<file path="src/rtl/mem_arbiter.sv">
// ---------------------------------------------------------------------------
// mem_arbiter
//
// Shares one single-port synchronous SRAM (1-cycle read latency) between the
// instruction fetch path and the data load/store path. Arbitration happens
// every cycle. Grants are combinational from the requests and registered
// state. Read responses are routed back using a registered owner tag, one
// cycle after the grant.
//
// Arbitration policy (compile-time option, macro FAIR_ARB_EN):
//   undefined : data has fixed priority. A starvation counter forces fetch to
//               win after STARVE_LIMIT consecutive lost conflicts.
//   defined   : round-robin. On a conflict the port that was not granted
//               last time wins. No starvation counter is built.
//
// Parameters
//   ADDR_W        byte-address width
//   DATA_W        data width
//   STARVE_LIMIT  lost conflicts before fetch is forced to win (>= 1)
//
// Ports
//   clk, rst_n                      clock (rising edge), async active-low reset
//   if_req_in / if_addr_in          fetch read request and byte address
//   if_gnt_out                      fetch request accepted this cycle
//   if_rvalid_out / if_rdata_out    fetch read response
//   d_req_in / d_we_in              data request, 1 = store, 0 = load
//   d_addr_in / d_wdata_in          data byte address and store data
//   d_gnt_out                       data request accepted this cycle
//   d_rvalid_out / d_rdata_out      load response
//   mem_addr_out / mem_we_out       SRAM address and write enable
//   mem_din_out / mem_dout_in       SRAM write data and read data
// ---------------------------------------------------------------------------
module mem_arbiter #(
  parameter int ADDR_W       = 32,
  parameter int DATA_W       = 32,
  parameter int STARVE_LIMIT = 4
) (
  input  logic              clk,
  input  logic              rst_n,
  input  logic              if_req_in,
  input  logic [ADDR_W-1:0] if_addr_in,
  output logic              if_gnt_out,
  output logic              if_rvalid_out,
  output logic [DATA_W-1:0] if_rdata_out,
  input  logic              d_req_in,
  input  logic              d_we_in,
  input  logic [ADDR_W-1:0] d_addr_in,
  input  logic [DATA_W-1:0] d_wdata_in,
  output logic              d_gnt_out,
  output logic              d_rvalid_out,
  output logic [DATA_W-1:0] d_rdata_out,
  output logic [ADDR_W-1:0] mem_addr_out,
  output logic              mem_we_out,
  output logic [DATA_W-1:0] mem_din_out,
  input  logic [DATA_W-1:0] mem_dout_in
);

  typedef enum logic [1:0] {
    RSP_NONE = 2'd0,
    RSP_IF   = 2'd1,
    RSP_D    = 2'd2
  } rsp_own_t;

  rsp_own_t rsp_own_q;
  logic     fetch_wins;

`ifdef FAIR_ARB_EN

  typedef enum logic {
    LAST_IF = 1'b0,
    LAST_D  = 1'b1
  } last_t;

  last_t last_q;

  // On a conflict, the port that did not win the previous grant goes first.
  assign fetch_wins = if_req_in & (~d_req_in | (last_q == LAST_D));

  // Remember which port received the most recent grant.
  always_ff @(posedge clk or negedge rst_n) begin
    if (!rst_n) begin
      last_q <= LAST_IF;
    end else if (if_gnt_out) begin
      last_q <= LAST_IF;
    end else if (d_gnt_out) begin
      last_q <= LAST_D;
    end
  end

`else

  localparam int CNT_W = $clog2(STARVE_LIMIT + 1);

  logic [CNT_W-1:0] starve_cnt_q;
  logic             starve_force;

  assign starve_force = (starve_cnt_q == CNT_W'(STARVE_LIMIT));

  // Data normally wins a conflict; the saturated counter hands one win to fetch.
  assign fetch_wins = if_req_in & (~d_req_in | starve_force);

  // Count consecutive fetch losses; any fetch grant clears the count.
  always_ff @(posedge clk or negedge rst_n) begin
    if (!rst_n) begin
      starve_cnt_q <= '0;
    end else if (if_gnt_out) begin
      starve_cnt_q <= '0;
    end else if (if_req_in && d_req_in && !starve_force) begin
      starve_cnt_q <= starve_cnt_q + CNT_W'(1);
    end
  end

`endif

  assign if_gnt_out = fetch_wins;
  assign d_gnt_out  = d_req_in & ~fetch_wins;

  // Only the granted port drives the SRAM; idle cycles present all zeros.
  always_comb begin
    mem_addr_out = '0;
    mem_din_out  = '0;
    mem_we_out   = 1'b0;
    if (if_gnt_out) begin
      mem_addr_out = if_addr_in;
    end else if (d_gnt_out) begin
      mem_addr_out = d_addr_in;
      mem_din_out  = d_wdata_in;
      mem_we_out   = d_we_in;
    end
  end

  // Tag the owner of next cycle's SRAM read data. Stores return nothing.
  always_ff @(posedge clk or negedge rst_n) begin
    if (!rst_n) begin
      rsp_own_q <= RSP_NONE;
    end else if (if_gnt_out) begin
      rsp_own_q <= RSP_IF;
    end else if (d_gnt_out && !d_we_in) begin
      rsp_own_q <= RSP_D;
    end else begin
      rsp_own_q <= RSP_NONE;
    end
  end

  assign if_rvalid_out = (rsp_own_q == RSP_IF);
  assign d_rvalid_out  = (rsp_own_q == RSP_D);
  assign if_rdata_out  = mem_dout_in;
  assign d_rdata_out   = mem_dout_in;

endmodule

</file>
<file path="config.mk">
export PLATFORM = ihp-sg13g2
export DESIGN_NAME = mem_arbiter
export DESIGN_NICKNAME = d
export VERILOG_FILES = /design/src/rtl/mem_arbiter.sv
export SDC_FILE = /design/constraint.sdc
export NUM_CORES = 1
export LEC_CHECK = 0
export ABC_AREA = 1
export BUFFER_PORTS_ARGS = -buffer_cell sg13g2_buf_2
export CORE_MARGIN = 24
export CORE_UTILIZATION = 32
export CTS_BUF_LIST = sg13g2_buf_2
export CTS_CLUSTER_SIZE = 6
export DETAILED_ROUTE_END_ITERATION = 8
export PLACE_DENSITY = 0.81
export SLEW_MARGIN = 20
export SYNTH_ARGS = -nofsm -noshare
export SYNTH_HDL_FRONTEND = slang
export SYNTH_SLANG_ARGS = --single-unit
export TNS_END_PERCENT = 10
</file>
<file path="constraint.sdc">
create_clock -name clk -period 1.3 [get_ports clk]
set_clock_uncertainty 0.15 [all_clocks]
set_input_delay 0.325 -clock clk [delete_from_list [all_inputs] [get_ports clk]]
set_output_delay 0.325 -clock clk [all_outputs]
set_load 0.01 [all_outputs]
</file>
* Yosys cells after proc, flatten, opt, wreduce, memory -nomap -nowiden *
Cells that the tools add are included.

cells by class
  add/subtract/negate cells = 1
  eq/ne operators = 3
  multiplexer cells = 10
  bitwise gates (word level) = 5
  reduce and logical (&&, ||, !) cells = 6

operator list
  cell                 count
  $mux 32              4
  $mux 3               2
  $mux 2               2
  $add 3x1->3 const B  1
  $eq 3x3->1 const B   1
  $logic_and 1x1->1    3
  $and 1x1->1          2
  $eq 2x1->1 const B   1
  $eq 2x2->1 const B   1
  $logic_not 1->1      2
  $mux 1               2
  $not 1->1            2
  $reduce_bool 2->1    1
  $or 1x1->1           1

word-level totals
  register bits after elaboration = 5
  word-level logic and storage cells = 27

* Logic depth before layout (Yosys ltp) *
Gate-level depths: netlist of the first run.

  depth in word-level cells = 8
  mapped depth = 6

* Least setup slack after synthesis of the first run *
OpenSTA, ideal clock, no wires.

  kind = input to output
  start point = in if_req_in
  end point = out mem_addr_out[22]
  arrival = 861 ps
  required time = 825 ps
  path slack = -36 ps
  stages = 5
  cell sequence = buf_8 a21oi_2 buf_8 nand2_2 nand2_2

on the way
  word-level cells in the longest chain between the ends = 5

RTL lines
  item           line  text
  from (decl)    40    input logic if_req_in,
  $and 1x1->1    100   assign fetch_wins = if_req_in & (~d_req_in | starve_force);
  $not 1->1      116   assign d_gnt_out = d_req_in & ~fetch_wins;
  $and 1x1->1    116
  net d_gnt_out  49    output logic d_gnt_out,
  $mux 32        125   end else if (d_gnt_out) begin
  $mux 32        123   if (if_gnt_out) begin
  to (decl)      52    output logic [ADDR_W-1:0] mem_addr_out,

The timed path passes the listed nets, and every way through them passes these cells.

* Final worst setup path of the first run *
  start point = reg starve_cnt_q[0]
  end point = out mem_addr_out[31]

on the way
  word-level cells in the longest chain between the ends = 7

RTL lines
  item                    line  text
  from (decl)             94    logic [CNT_W-1:0] starve_cnt_q;
  from (signal assigned)  109   starve_cnt_q <= starve_cnt_q + CNT_W'(1);
  $eq 3x3->1 (*)          97    assign starve_force = (starve_cnt_q == CNT_W'(STARVE_LIMIT));
  $or 1x1->1 (*)          100
  $and 1x1->1 (*)         100
  $not 1->1               116
  $and 1x1->1             116
  $mux 32                 125
  $mux 32 (*)             123

Every way passes the cells marked *; elsewhere a longest branch is shown, timed or not.

==> flow_summary_export.csv, run 1 <==
group,metric,value,unit
drt,post_drt_wl_per_cell,28.1,um
drt,via_count,1764,
timing,setup_viol,65,
setup_path,r2r_end,"rsp_own_q[1]",
global_route,grt_max_degree,9,
timing,fin_crit_sh,1.11,
final_layout,final_nets,503,
clock_network,root_buffer,"buf_2",
global_route,grt_remaining_overflow,0,
synthesis,synthFlopType,"dfrbpq_1",
drt,drc_errors,0,
drt,postRouteAntennaNets,0,
run_status,status,"finished, violations left",
synthesis,synthesis.nets,365,
power_and_ir_drop,power_leakage,270,nW
run_status,violations,"negative setup slack",
synthesis,syn_inst,232,
final_layout,nFillCells,442,
setup_path,slowest_stage,"dfrbpq_2",
timing,rsz0062_at_grt,"yes",
place,dp_cells,359,
setup_path,worstPathRequired,0.82,ns
clock_network,numCtsBuffers,3,
final_layout,diodes,0,
floorplanning,die_area,18900,um^2
final_layout,regArea,250,um^2
floorplanning,core,7760,um^2
power_and_ir_drop,ir_drop,3.16,mV
final_layout,synthToLayoutAreaGrowth,67.0,%
final_layout,fin_cells,369,
hold_path,hp-class,"input port to register",
floorplanning,dieHeight,138,um
setup_path,reg2reg_from,"starve_cnt_q[0]",
global_route,grt_pass1_wl,14.4,mm
setup_path,crit_path_end,"mem_addr_out[31]",
timing,worst_pin_slew,0.116,ns
clock_network,cts_tree,"done",
place,dpl_cell_area,3840,um^2
clock_network,clockBufferDepth,2,
floorplanning,boundaryPins,266,
timing,min_period,1.44,ns
flow_run,drv_cap,0,
place,place_congestion,0.631,
place,post-dp-hpwl,9.16,mm
final_layout,multi_input_area,1560,um^2
global_route,grt_pass1_vias,1829,
timing,slew_violations,0,
setup_path,setup.worst_path.start,"starve_cnt_q[0]",
synthesis,synth.cell_area,2560,um^2
drt,firstDrtPassIters,4,
global_route,antenna_found_initial,0,
setup_path,reg2reg_slack,0.37,ns
drt,via_per_inst,4.78,
drt,drtIter0Drc,106,
clock_network,insertion_delay,0.14,ns
setup_path,critPathLaunchType,"register",
synthesis,avgSynthCellArea,11.1,um^2
floorplanning,num_tap_cells,0,
timing,drv_fanout,0,
timing,relSlewSlack,0.954,
clock_network,htree_levels,1,
synthesis,synth_area_leaders,"nand2_2 (25%), buf_1 (19%), nor2b_2 (14%)",
timing,fmax,693,MHz
synthesis,synth.top_cells.by_count,"buf_1 (67), nand2_2 (58), nand3_1 (33)",
synthesis,ys_ff_latch,5,
setup_path,reg2reg_depth,6,
timing,finalHoldViolations,0,
synthesis,yosysTopAreaCellShare,0.246,
floorplanning,die_width,138,um
timing,hold_ws,0.163,ns
setup_path,cpPeakStageDelay,0.20,ns
setup_path,cp_max_fo,7,
setup_path,cp.arrival,0.97,ns
global_route,grt.total_usage,0.0701,
clock_network,clock_sinks,5,
drt,wl,10.4,mm
synthesis,yosysSeqAreaShare,0.0955,
setup_path,endpoint_kind,"primary output",
synthesis,synth.distinct_cells,20,
place,port_buffers,169,
floorplanning,start_util,0.330,
synthesis,yosysTopAreaCell,"nand2_2",
floorplanning,rows,23,
clock_network,clk_pin_slew,0.04,ns
setup_path,cp_cell_sequence,"nor3_2, a21oi_2, buf_8, buf_8, nand2_1, nand2_1, buf_2",
clock_network,cts_hold_buf,0,
synthesis,ys_warn_count,1,
setup_path,path_class,"register to primary output",
final_layout,final_layout_size_suffix_gt1_frac,0.818,
power_and_ir_drop,pwr_density_cell,305,nW/um^2
final_layout,finish.instance_area,4280,um^2
synthesis,synth_most_common_cell,"buf_1",
timing,layout_setup_ws,-0.143,ns
-- layout make-up --
cell class	count	area share
clock buffers	3	0.00636
clock inverters	1	0.00127
inverters	4	0.0131
flip-flops and latches	5	0.0585
multi-input cells	146	0.364
repair buffers	210	0.557
-- worst max-delay path, delay by kind of cell (launching register included) --
family          cells  cell delay (ns)
flops               1             0.20
simple gates        3             0.23
buf+inv             3             0.30
compound gates      1             0.10
-- routing by layer --
metal	wire length (um)	GRT usage	vias to the layer above
Metal4	291	0.00649	0
Metal1	-	-	937
Metal2	5660	0.177	768
Metal5	0	0	-
Metal3	4440	0.106	59
-- power by group --
part	internal [mW]	switching, mW
Clock	0.0475	0.0370
Sequential	0.270	0.0237
Combinational	0.531	0.396
Total	0.849	0.457
-- timing repair --
item	in CTS	in global routing
hold endpoints to repair	0	0
gates resized for setup	30	10
setup buffers	6	0
pin swaps	7	5
endpoints found under the setup margin	67	67
-- state kept, by name, indices dropped and copies added, names as in the netlist --
signal	flops
starve_cnt_q	3
rsp_own_q	2
-- how the worst min path moves through the flow --
stage | startpoint | endpoint | slack [ns] | cells past startpoint
floorplan | starve_cnt_q[2] | starve_cnt_q[2] | 0.19 | 3
global placement | starve_cnt_q[2] | starve_cnt_q[2] | 0.20 | 3
detailed placement | starve_cnt_q[2] | starve_cnt_q[2] | 0.21 | 3
CTS | d_we_in | rsp_own_q[1] | 0.16 | 2
global route | d_we_in | rsp_own_q[1] | 0.15 | 2
finish | d_we_in | rsp_own_q[1] | 0.16 | 2
-- kinds of logic after synthesis --
logic type                share of synthesized area
and+or+nand+nor                               0.576
AOI/OAI and AO/OA                            0.0127
DFF                                          0.0955
xor gates and xnor gates                     0.0113
buffers and inverters                         0.304
-- stage by stage --
| stage | setup WS, ns | util | power, mW | TNS (ns) |
|---|---|---|---|---|
| after floorplan | -0.0268 | - | 0.751 | -1.02 |
| after global placement | -0.0900 | 0.493 | 1.03 | -4.28 |
| after detailed placement | -0.406 | 0.494 | 1.05 | -9.50 |
| after CTS | -0.127 | 0.536 | 1.26 | -6.15 |
| after global routing | -0.215 | 0.552 | 1.38 | -10.21 |
| final | -0.143 | 0.552 | 1.31 | -5.29 |
-- placed cells by master (no fill, tap or decap), types with 2 or more instances in the layout --
cell / synthesis / final
nand3_1: 33 / 33
nor2_2: 1 / 2
dfrbpq_2: 0 / 3
nor2b_2: 29 / 30
xnor2_1: 2 / 2
dfrbpq_1: 5 / 2
inv_1: 2 / 3
buf_8: 4 / 24
buf_2: 3 / 173
a21oi_2: 1 / 2
buf_16: 3 / 4
nor2b_1: 6 / 5
nor2_1: 4 / 3
nand2_1: 8 / 6
nand2_2: 58 / 60
buf_1: 67 / 11
(Power assumes the default switching activity.)
==> inputs of run 2 (changes only) <==
--- a/config.mk
+++ b/config.mk
@@ -7,12 +7,14 @@
 export LEC_CHECK = 0
 export ABC_AREA = 1
 export BUFFER_PORTS_ARGS = -buffer_cell sg13g2_buf_2
+export CELL_PAD_IN_SITES_DETAIL_PLACEMENT = 0
+export CELL_PAD_IN_SITES_GLOBAL_PLACEMENT = 2
 export CORE_MARGIN = 24
-export CORE_UTILIZATION = 32
+export CORE_UTILIZATION = 13
 export CTS_BUF_LIST = sg13g2_buf_2
 export CTS_CLUSTER_SIZE = 6
 export DETAILED_ROUTE_END_ITERATION = 8
-export PLACE_DENSITY = 0.81
+export PLACE_DENSITY = 0.79
 export SLEW_MARGIN = 20
 export SYNTH_ARGS = -nofsm -noshare
 export SYNTH_HDL_FRONTEND = slang
==> flow_summary_export.csv, run 2 (synthesis gave the netlist of run 1 again) <==
group,metric,value,unit
final_layout,multi_input_area,1550,um^2
setup_path,path_class,"register to primary output",
power_and_ir_drop,pwr_density_cell,306,nW/um^2
setup_path,endpoint_kind,"primary output",
run_status,status,"finished, violations left",
global_route,grt_remaining_overflow,0,
drt,drtIter0Drc,58,
drt,via_count,1659,
timing,fin_crit_sh,1.10,
clock_network,cts_hold_buf,0,
global_route,grt_pass1_vias,1866,
drt,via_per_inst,4.52,
place,dpl_cell_area,3840,um^2
timing,tns,-5.72,ns
drt,post_drt_wl_per_cell,28.9,um
drt,postRouteAntennaNets,0,
timing,finalHoldViolations,0,
place,dp_cells,360,
floorplanning,rows,36,
drt,wl,10.6,mm
floorplanning,start_util,0.134,
final_layout,largest-register,"starve_cnt_q",
clock_network,clockBufferDepth,2,
final_layout,finish.instance_area,4150,um^2
power_and_ir_drop,power,1.27,mW
run_status,violations,"negative setup slack",
hold_path,hold_end,"rsp_own_q[1]",
setup_path,r2r_end,"starve_cnt_q[2]",
clock_network,clock_sinks,5,
hold_path,hp-class,"input port to register",
timing,fmax,700,MHz
floorplanning,die_width,188,um
flow_run,drv_cap,0,
clock_network,htree_levels,1,
power_and_ir_drop,ir_drop,2.85,mV
place,post-dp-hpwl,9.67,mm
floorplanning,boundaryPins,266,
setup_path,cp_max_fo,7,
final_layout,final_common_cell,"buf_2",
final_layout,final_nets,501,
place,place_congestion,0.640,
setup_path,reg2reg_depth,6,
power_and_ir_drop,power_leakage,965,nW
setup_path,reg2reg_from,"starve_cnt_q[2]",
global_route,grt_pass1_wl,14.7,mm
final_layout,final_layout_size_suffix_gt1_frac,0.801,
timing,worst_pin_slew,0.114,ns
drt,firstDrtPassIters,4,
final_layout,diodes,0,
place,post-place-ws,-0.165,ns
floorplanning,core,19100,um^2
setup_path,worstPathRequired,0.82,ns
setup_path,critPathLaunchType,"register",
timing,layout_setup_ws,-0.129,ns
floorplanning,die_area,35500,um^2
setup_path,reg2reg_slack,0.40,ns
final_layout,reg_top3,"starve_cnt_q x3, rsp_own_q x2",
hold_path,min_path_cells,2,
final_layout,regArea,250,um^2
floorplanning,dieHeight,188,um
global_route,grt.total_usage,0.0375,
final_layout,final_cell_mix,"buf_2 (169), nand2_2 (60), nand3_1 (33)",
timing,setup_viol,66,
final_layout,largest_reg_flops,3,
drt,drc_errors,0,
clock_network,numCtsBuffers,3,
global_route,antenna_found_initial,0,
final_layout,nFillCells,1403,
clock_network,insertion_delay,0.14,ns
place,port_buffers,169,
clock_network,clk_pin_slew,0.04,ns
floorplanning,num_tap_cells,0,
global_route,grt_max_degree,9,
final_layout,fin_cells,367,
timing,relSlewSlack,0.955,
hold_path,min_from,"d_we_in",
timing,slew_violations,0,
timing,drv_fanout,0,
setup_path,cp.arrival,0.95,ns
final_layout,synthToLayoutAreaGrowth,61.9,%
timing,rsz0062_at_grt,"yes",
clock_network,cts_tree,"done",
timing,min_period,1.43,ns
clock_network,root_buffer,"buf_2",
[run 2: worst max-delay path by stage]
stage / to / start / slack [ns]
6_report: mem_addr_out[30] / starve_cnt_q[2] / -0.13
5_1_grt: mem_addr_out[30] / starve_cnt_q[2] / -0.22
4_1_cts: mem_din_out[19] / starve_cnt_q[2] / -0.17
3_5_place_dp: mem_din_out[4] / d_req_in / -0.17
3_3_place_gp: mem_din_out[9] / d_req_in / -0.15
2_1_floorplan: mem_addr_out[22] / if_req_in / -0.03
[run 2: layout make-up]
cell class,instances,share of cell area
inverters,4,0.00874
multi-input cells,146,0.375
flip-flops and latches,5,0.0603
repair buffers,208,0.549
clock buffers,3,0.00656
clock inverters,1,0.00131
[run 2: per-stage QoR]
stage / utilization / hold slack, ns
finish: 0.218 / 0.151
global route: 0.218 / 0.133
CTS: 0.212 / 0.148
detailed placement: 0.201 / 0.259
global placement: 0.201 / 0.271
floorplan: - / 0.185
[run 2: metal layers]
| metal | up-vias | share of wire | GRT usage | wire, um |
|---|---|---|---|---|
| Metal1 | 932 | - | - | - |
| Metal3 | 21 | 0.52 | 0.0697 | 5490 |
| Metal2 | 706 | 0.48 | 0.0798 | 5050 |
| Metal4 | 0 | 0.0066 | 0.00136 | 70 |
| Metal5 | - | 0 | 0 | 0 |
[run 2: critical path, stage by stage, from the launching register on]
cell and delay [ns]:
dfrbpq_2 0.19, buf_1 0.07, nand2_2 0.06, nand2_2 0.08, buf_8 0.09, buf_8 0.07, nand3_1 0.09, nand2_2 0.05
buf_2 0.09
[run 2: what timing repair did]
item,in CTS,in global routing
pin swaps,6,5
setup buffers,3,0
hold endpoints to repair,0,0
resized for setup,21,11
endpoints found under the setup margin,66,67
[run 2: power breakdown]
part,switching (mW),internal (mW)
registers,0.0214,0.270
clock network,0.0393,0.0475
logic,0.386,0.504
==> inputs of run 3 (changes only) <==
--- a/config.mk
+++ b/config.mk
@@ -11,10 +11,10 @@
 export CELL_PAD_IN_SITES_GLOBAL_PLACEMENT = 2
 export CORE_MARGIN = 24
 export CORE_UTILIZATION = 13
-export CTS_BUF_LIST = sg13g2_buf_2
+export CTS_BUF_LIST = sg13g2_buf_4 sg13g2_buf_8 sg13g2_buf_16
 export CTS_CLUSTER_SIZE = 6
 export DETAILED_ROUTE_END_ITERATION = 8
-export PLACE_DENSITY = 0.79
+export PLACE_DENSITY = 0.81
 export SLEW_MARGIN = 20
 export SYNTH_ARGS = -nofsm -noshare
 export SYNTH_HDL_FRONTEND = slang
==> flow_summary_export.csv, run 3 (synthesis gave the netlist of run 1 again) <==
group,metric,value,unit
clock_network,clk_pin_slew,0.02,ns
floorplanning,num_tap_cells,0,
drt,via_count,1659,
clock_network,clock_sinks,5,
timing,min_period,1.44,ns
clock_network,clockBufferDepth,2,
power_and_ir_drop,pwr-share-seq,0.209,
setup_path,cp_max_fo,8,
timing,fin_crit_sh,1.11,
drt,postRouteAntennaNets,0,
setup_path,cpPeakStageDelay,0.18,ns
global_route,grt_pass1_wl,14.8,mm
final_layout,final_common_cell,"buf_2",
setup_path,cp.arrival,0.97,ns
timing,slew_violations,0,
run_status,violations,"negative setup slack",
final_layout,largest-register,"starve_cnt_q",
global_route,grt_max_degree,9,
global_route,antenna_found_initial,0,
timing,layout_setup_ws,-0.144,ns
setup_path,crit_family,"buffers and inverters",
place,port_buffers,169,
timing,worst_pin_slew,0.0987,ns
floorplanning,die_width,188,um
global_route,grt_pass1_vias,1801,
timing,fmax,692,MHz
floorplanning,die_area,35500,um^2
final_layout,diodes,0,
clock_network,htree_levels,1,
final_layout,largest_reg_flops,3,
floorplanning,boundaryPins,266,
hold_path,hp-class,"input port to register",
drt,post_drt_wl_per_cell,29.1,um
power_and_ir_drop,ir_drop,2.78,mV
clock_network,root_buffer,"buf_8",
floorplanning,start_util,0.134,
setup_path,endpoint_kind,"primary output",
power_and_ir_drop,p_comb_frac,0.625,
drt,drtIter0Drc,63,
drt,via_per_inst,4.53,
setup_path,cp_num_buf_inv,6,
drt,firstDrtPassIters,4,
place,post-place-ws,-0.146,ns
power_and_ir_drop,power,1.35,mW
final_layout,final_layout_size_suffix_gt1_frac,0.792,
setup_path,cp_cell_sequence,"buf_2, nor3_2, a21oi_2, buf_8, inv_8, buf_16, buf_16, nor2b_2, buf_2",
final_layout,final_nets,500,
setup_path,path_class,"register to primary output",
place,place_congestion,0.615,
power_and_ir_drop,power_leakage,972,nW
setup_path,slowest_stage,"dfrbpq_2",
final_layout,final_cell_mix,"buf_2 (173), nand2_2 (60), nand3_1 (33)",
timing,finalHoldViolations,0,
final_layout,reg_top3,"starve_cnt_q x3, rsp_own_q x2",
power_and_ir_drop,p_sw_frac,0.333,
final_layout,utilization,0.212,
run_status,status,"finished, violations left",
setup_path,reg2reg_slack,0.28,ns
timing,relSlewSlack,0.961,
power_and_ir_drop,cellInternalPower,898,uW
clock_network,insertion_delay,0.12,ns
power_and_ir_drop,pwr_density_cell,334,nW/um^2
drt,wl,10.7,mm
timing,rsz0062_at_grt,"yes",
final_layout,nFillCells,1394,
final_layout,synthToLayoutAreaGrowth,57.4,%
floorplanning,rows,36,
floorplanning,core,19100,um^2
floorplanning,dieHeight,188,um
global_route,grt_remaining_overflow,0,
drt,drc_errors,0,
setup_path,worstPathRequired,0.82,ns
flow_run,drv_cap,0,
power_and_ir_drop,p_sw,449,uW
place,post-dp-hpwl,9.83,mm
power_and_ir_drop,p_clk_frac,0.166,
clock_network,numCtsBuffers,3,
setup_path,critPathLaunchType,"register",
clock_network,cts_hold_buf,0,
timing,drv_fanout,0,
global_route,grt.total_usage,0.0378,
clock_network,cts_tree,"done",
timing,setup_viol,65,
run 3: cell types whose count changed in the layout (fill, tap and decap cells not counted):
cell	delta
buf_8	-8
buf_2	+4
buf_4	+3
dfrbpq_1	+2
dfrbpq_2	-2
nor2_1	+1
nor2_2	-1
run 3: path summary, 6_finish.rpt:
kind,to,startpoint,cells past startpoint
worst max-delay path,mem_din_out[2],starve_cnt_q[1],9
worst min-delay path,rsp_own_q[1],d_we_in,2
worst max register to register,rsp_own_q[1],starve_cnt_q[1],8
worst min register to register,starve_cnt_q[2],starve_cnt_q[2],4
max in group asynchronous,starve_cnt_q[0],rst_n,1
min in group asynchronous,starve_cnt_q[1],rst_n,1
run 3: worst reg2reg max path, stage by stage, from the launching register on:
cell and delay (ns):
dfrbpq_2 0.18, buf_2 0.07, nor3_2 0.11, a21oi_2 0.09, buf_8 0.10, inv_8 0.04, buf_16 0.07, buf_1 0.07
nor2_2 0.03
run 3: metrics by stage:
step | hold WS, ns | area (um^2) | std cells | TNS, ns
after detailed placement | 0.266 | 3830 | 358 | -6.01
after global routing | 0.181 | 4040 | 366 | -11.39
after floorplan | 0.185 | 2590 | 232 | -1.02
final | 0.179 | 4040 | 366 | -7.33
after CTS | 0.175 | 3990 | 363 | -8.49
after global placement | 0.267 | 3830 | 358 | -5.13
run 3: per-layer routing:
layer   global-route usage  vias up  wire length, um
Metal5                   0        -                0
Metal4             0.00298        0              128
Metal3              0.0688       32             5450
Metal2              0.0808      699             5080
Metal1                   -      928                -
run 3: what timing repair did:
item | CTS | global route
setup endpoints to repair | 66 | 66
resized for setup | 12 | 5
setup buffers | 1 | 3
pin swaps | 2 | 2
run 3: layout make-up:
| cell class | count | area [um^2] | area share |
|---|---|---|---|
| flip-flops and latches | 5 | 247 | 0.0612 |
| clock buffers | 3 | 70.8 | 0.0175 |
| inverters | 4 | 36.3 | 0.00899 |
| multi-input cells | 146 | 1550 | 0.384 |
| repair buffers | 207 | 2120 | 0.527 |
| clock inverters | 1 | 5.44 | 0.00135 |
run 3: power by group through the flow:
stage                     registers, mW  logic, mW  clock network [mW]
after CTS                         0.280      0.837               0.226
after global routing              0.285      0.916               0.236
final                             0.282      0.842               0.224
after detailed placement          0.280      0.804                   0
after floorplan                   0.285      0.466                   0
after global placement            0.280      0.794                   0
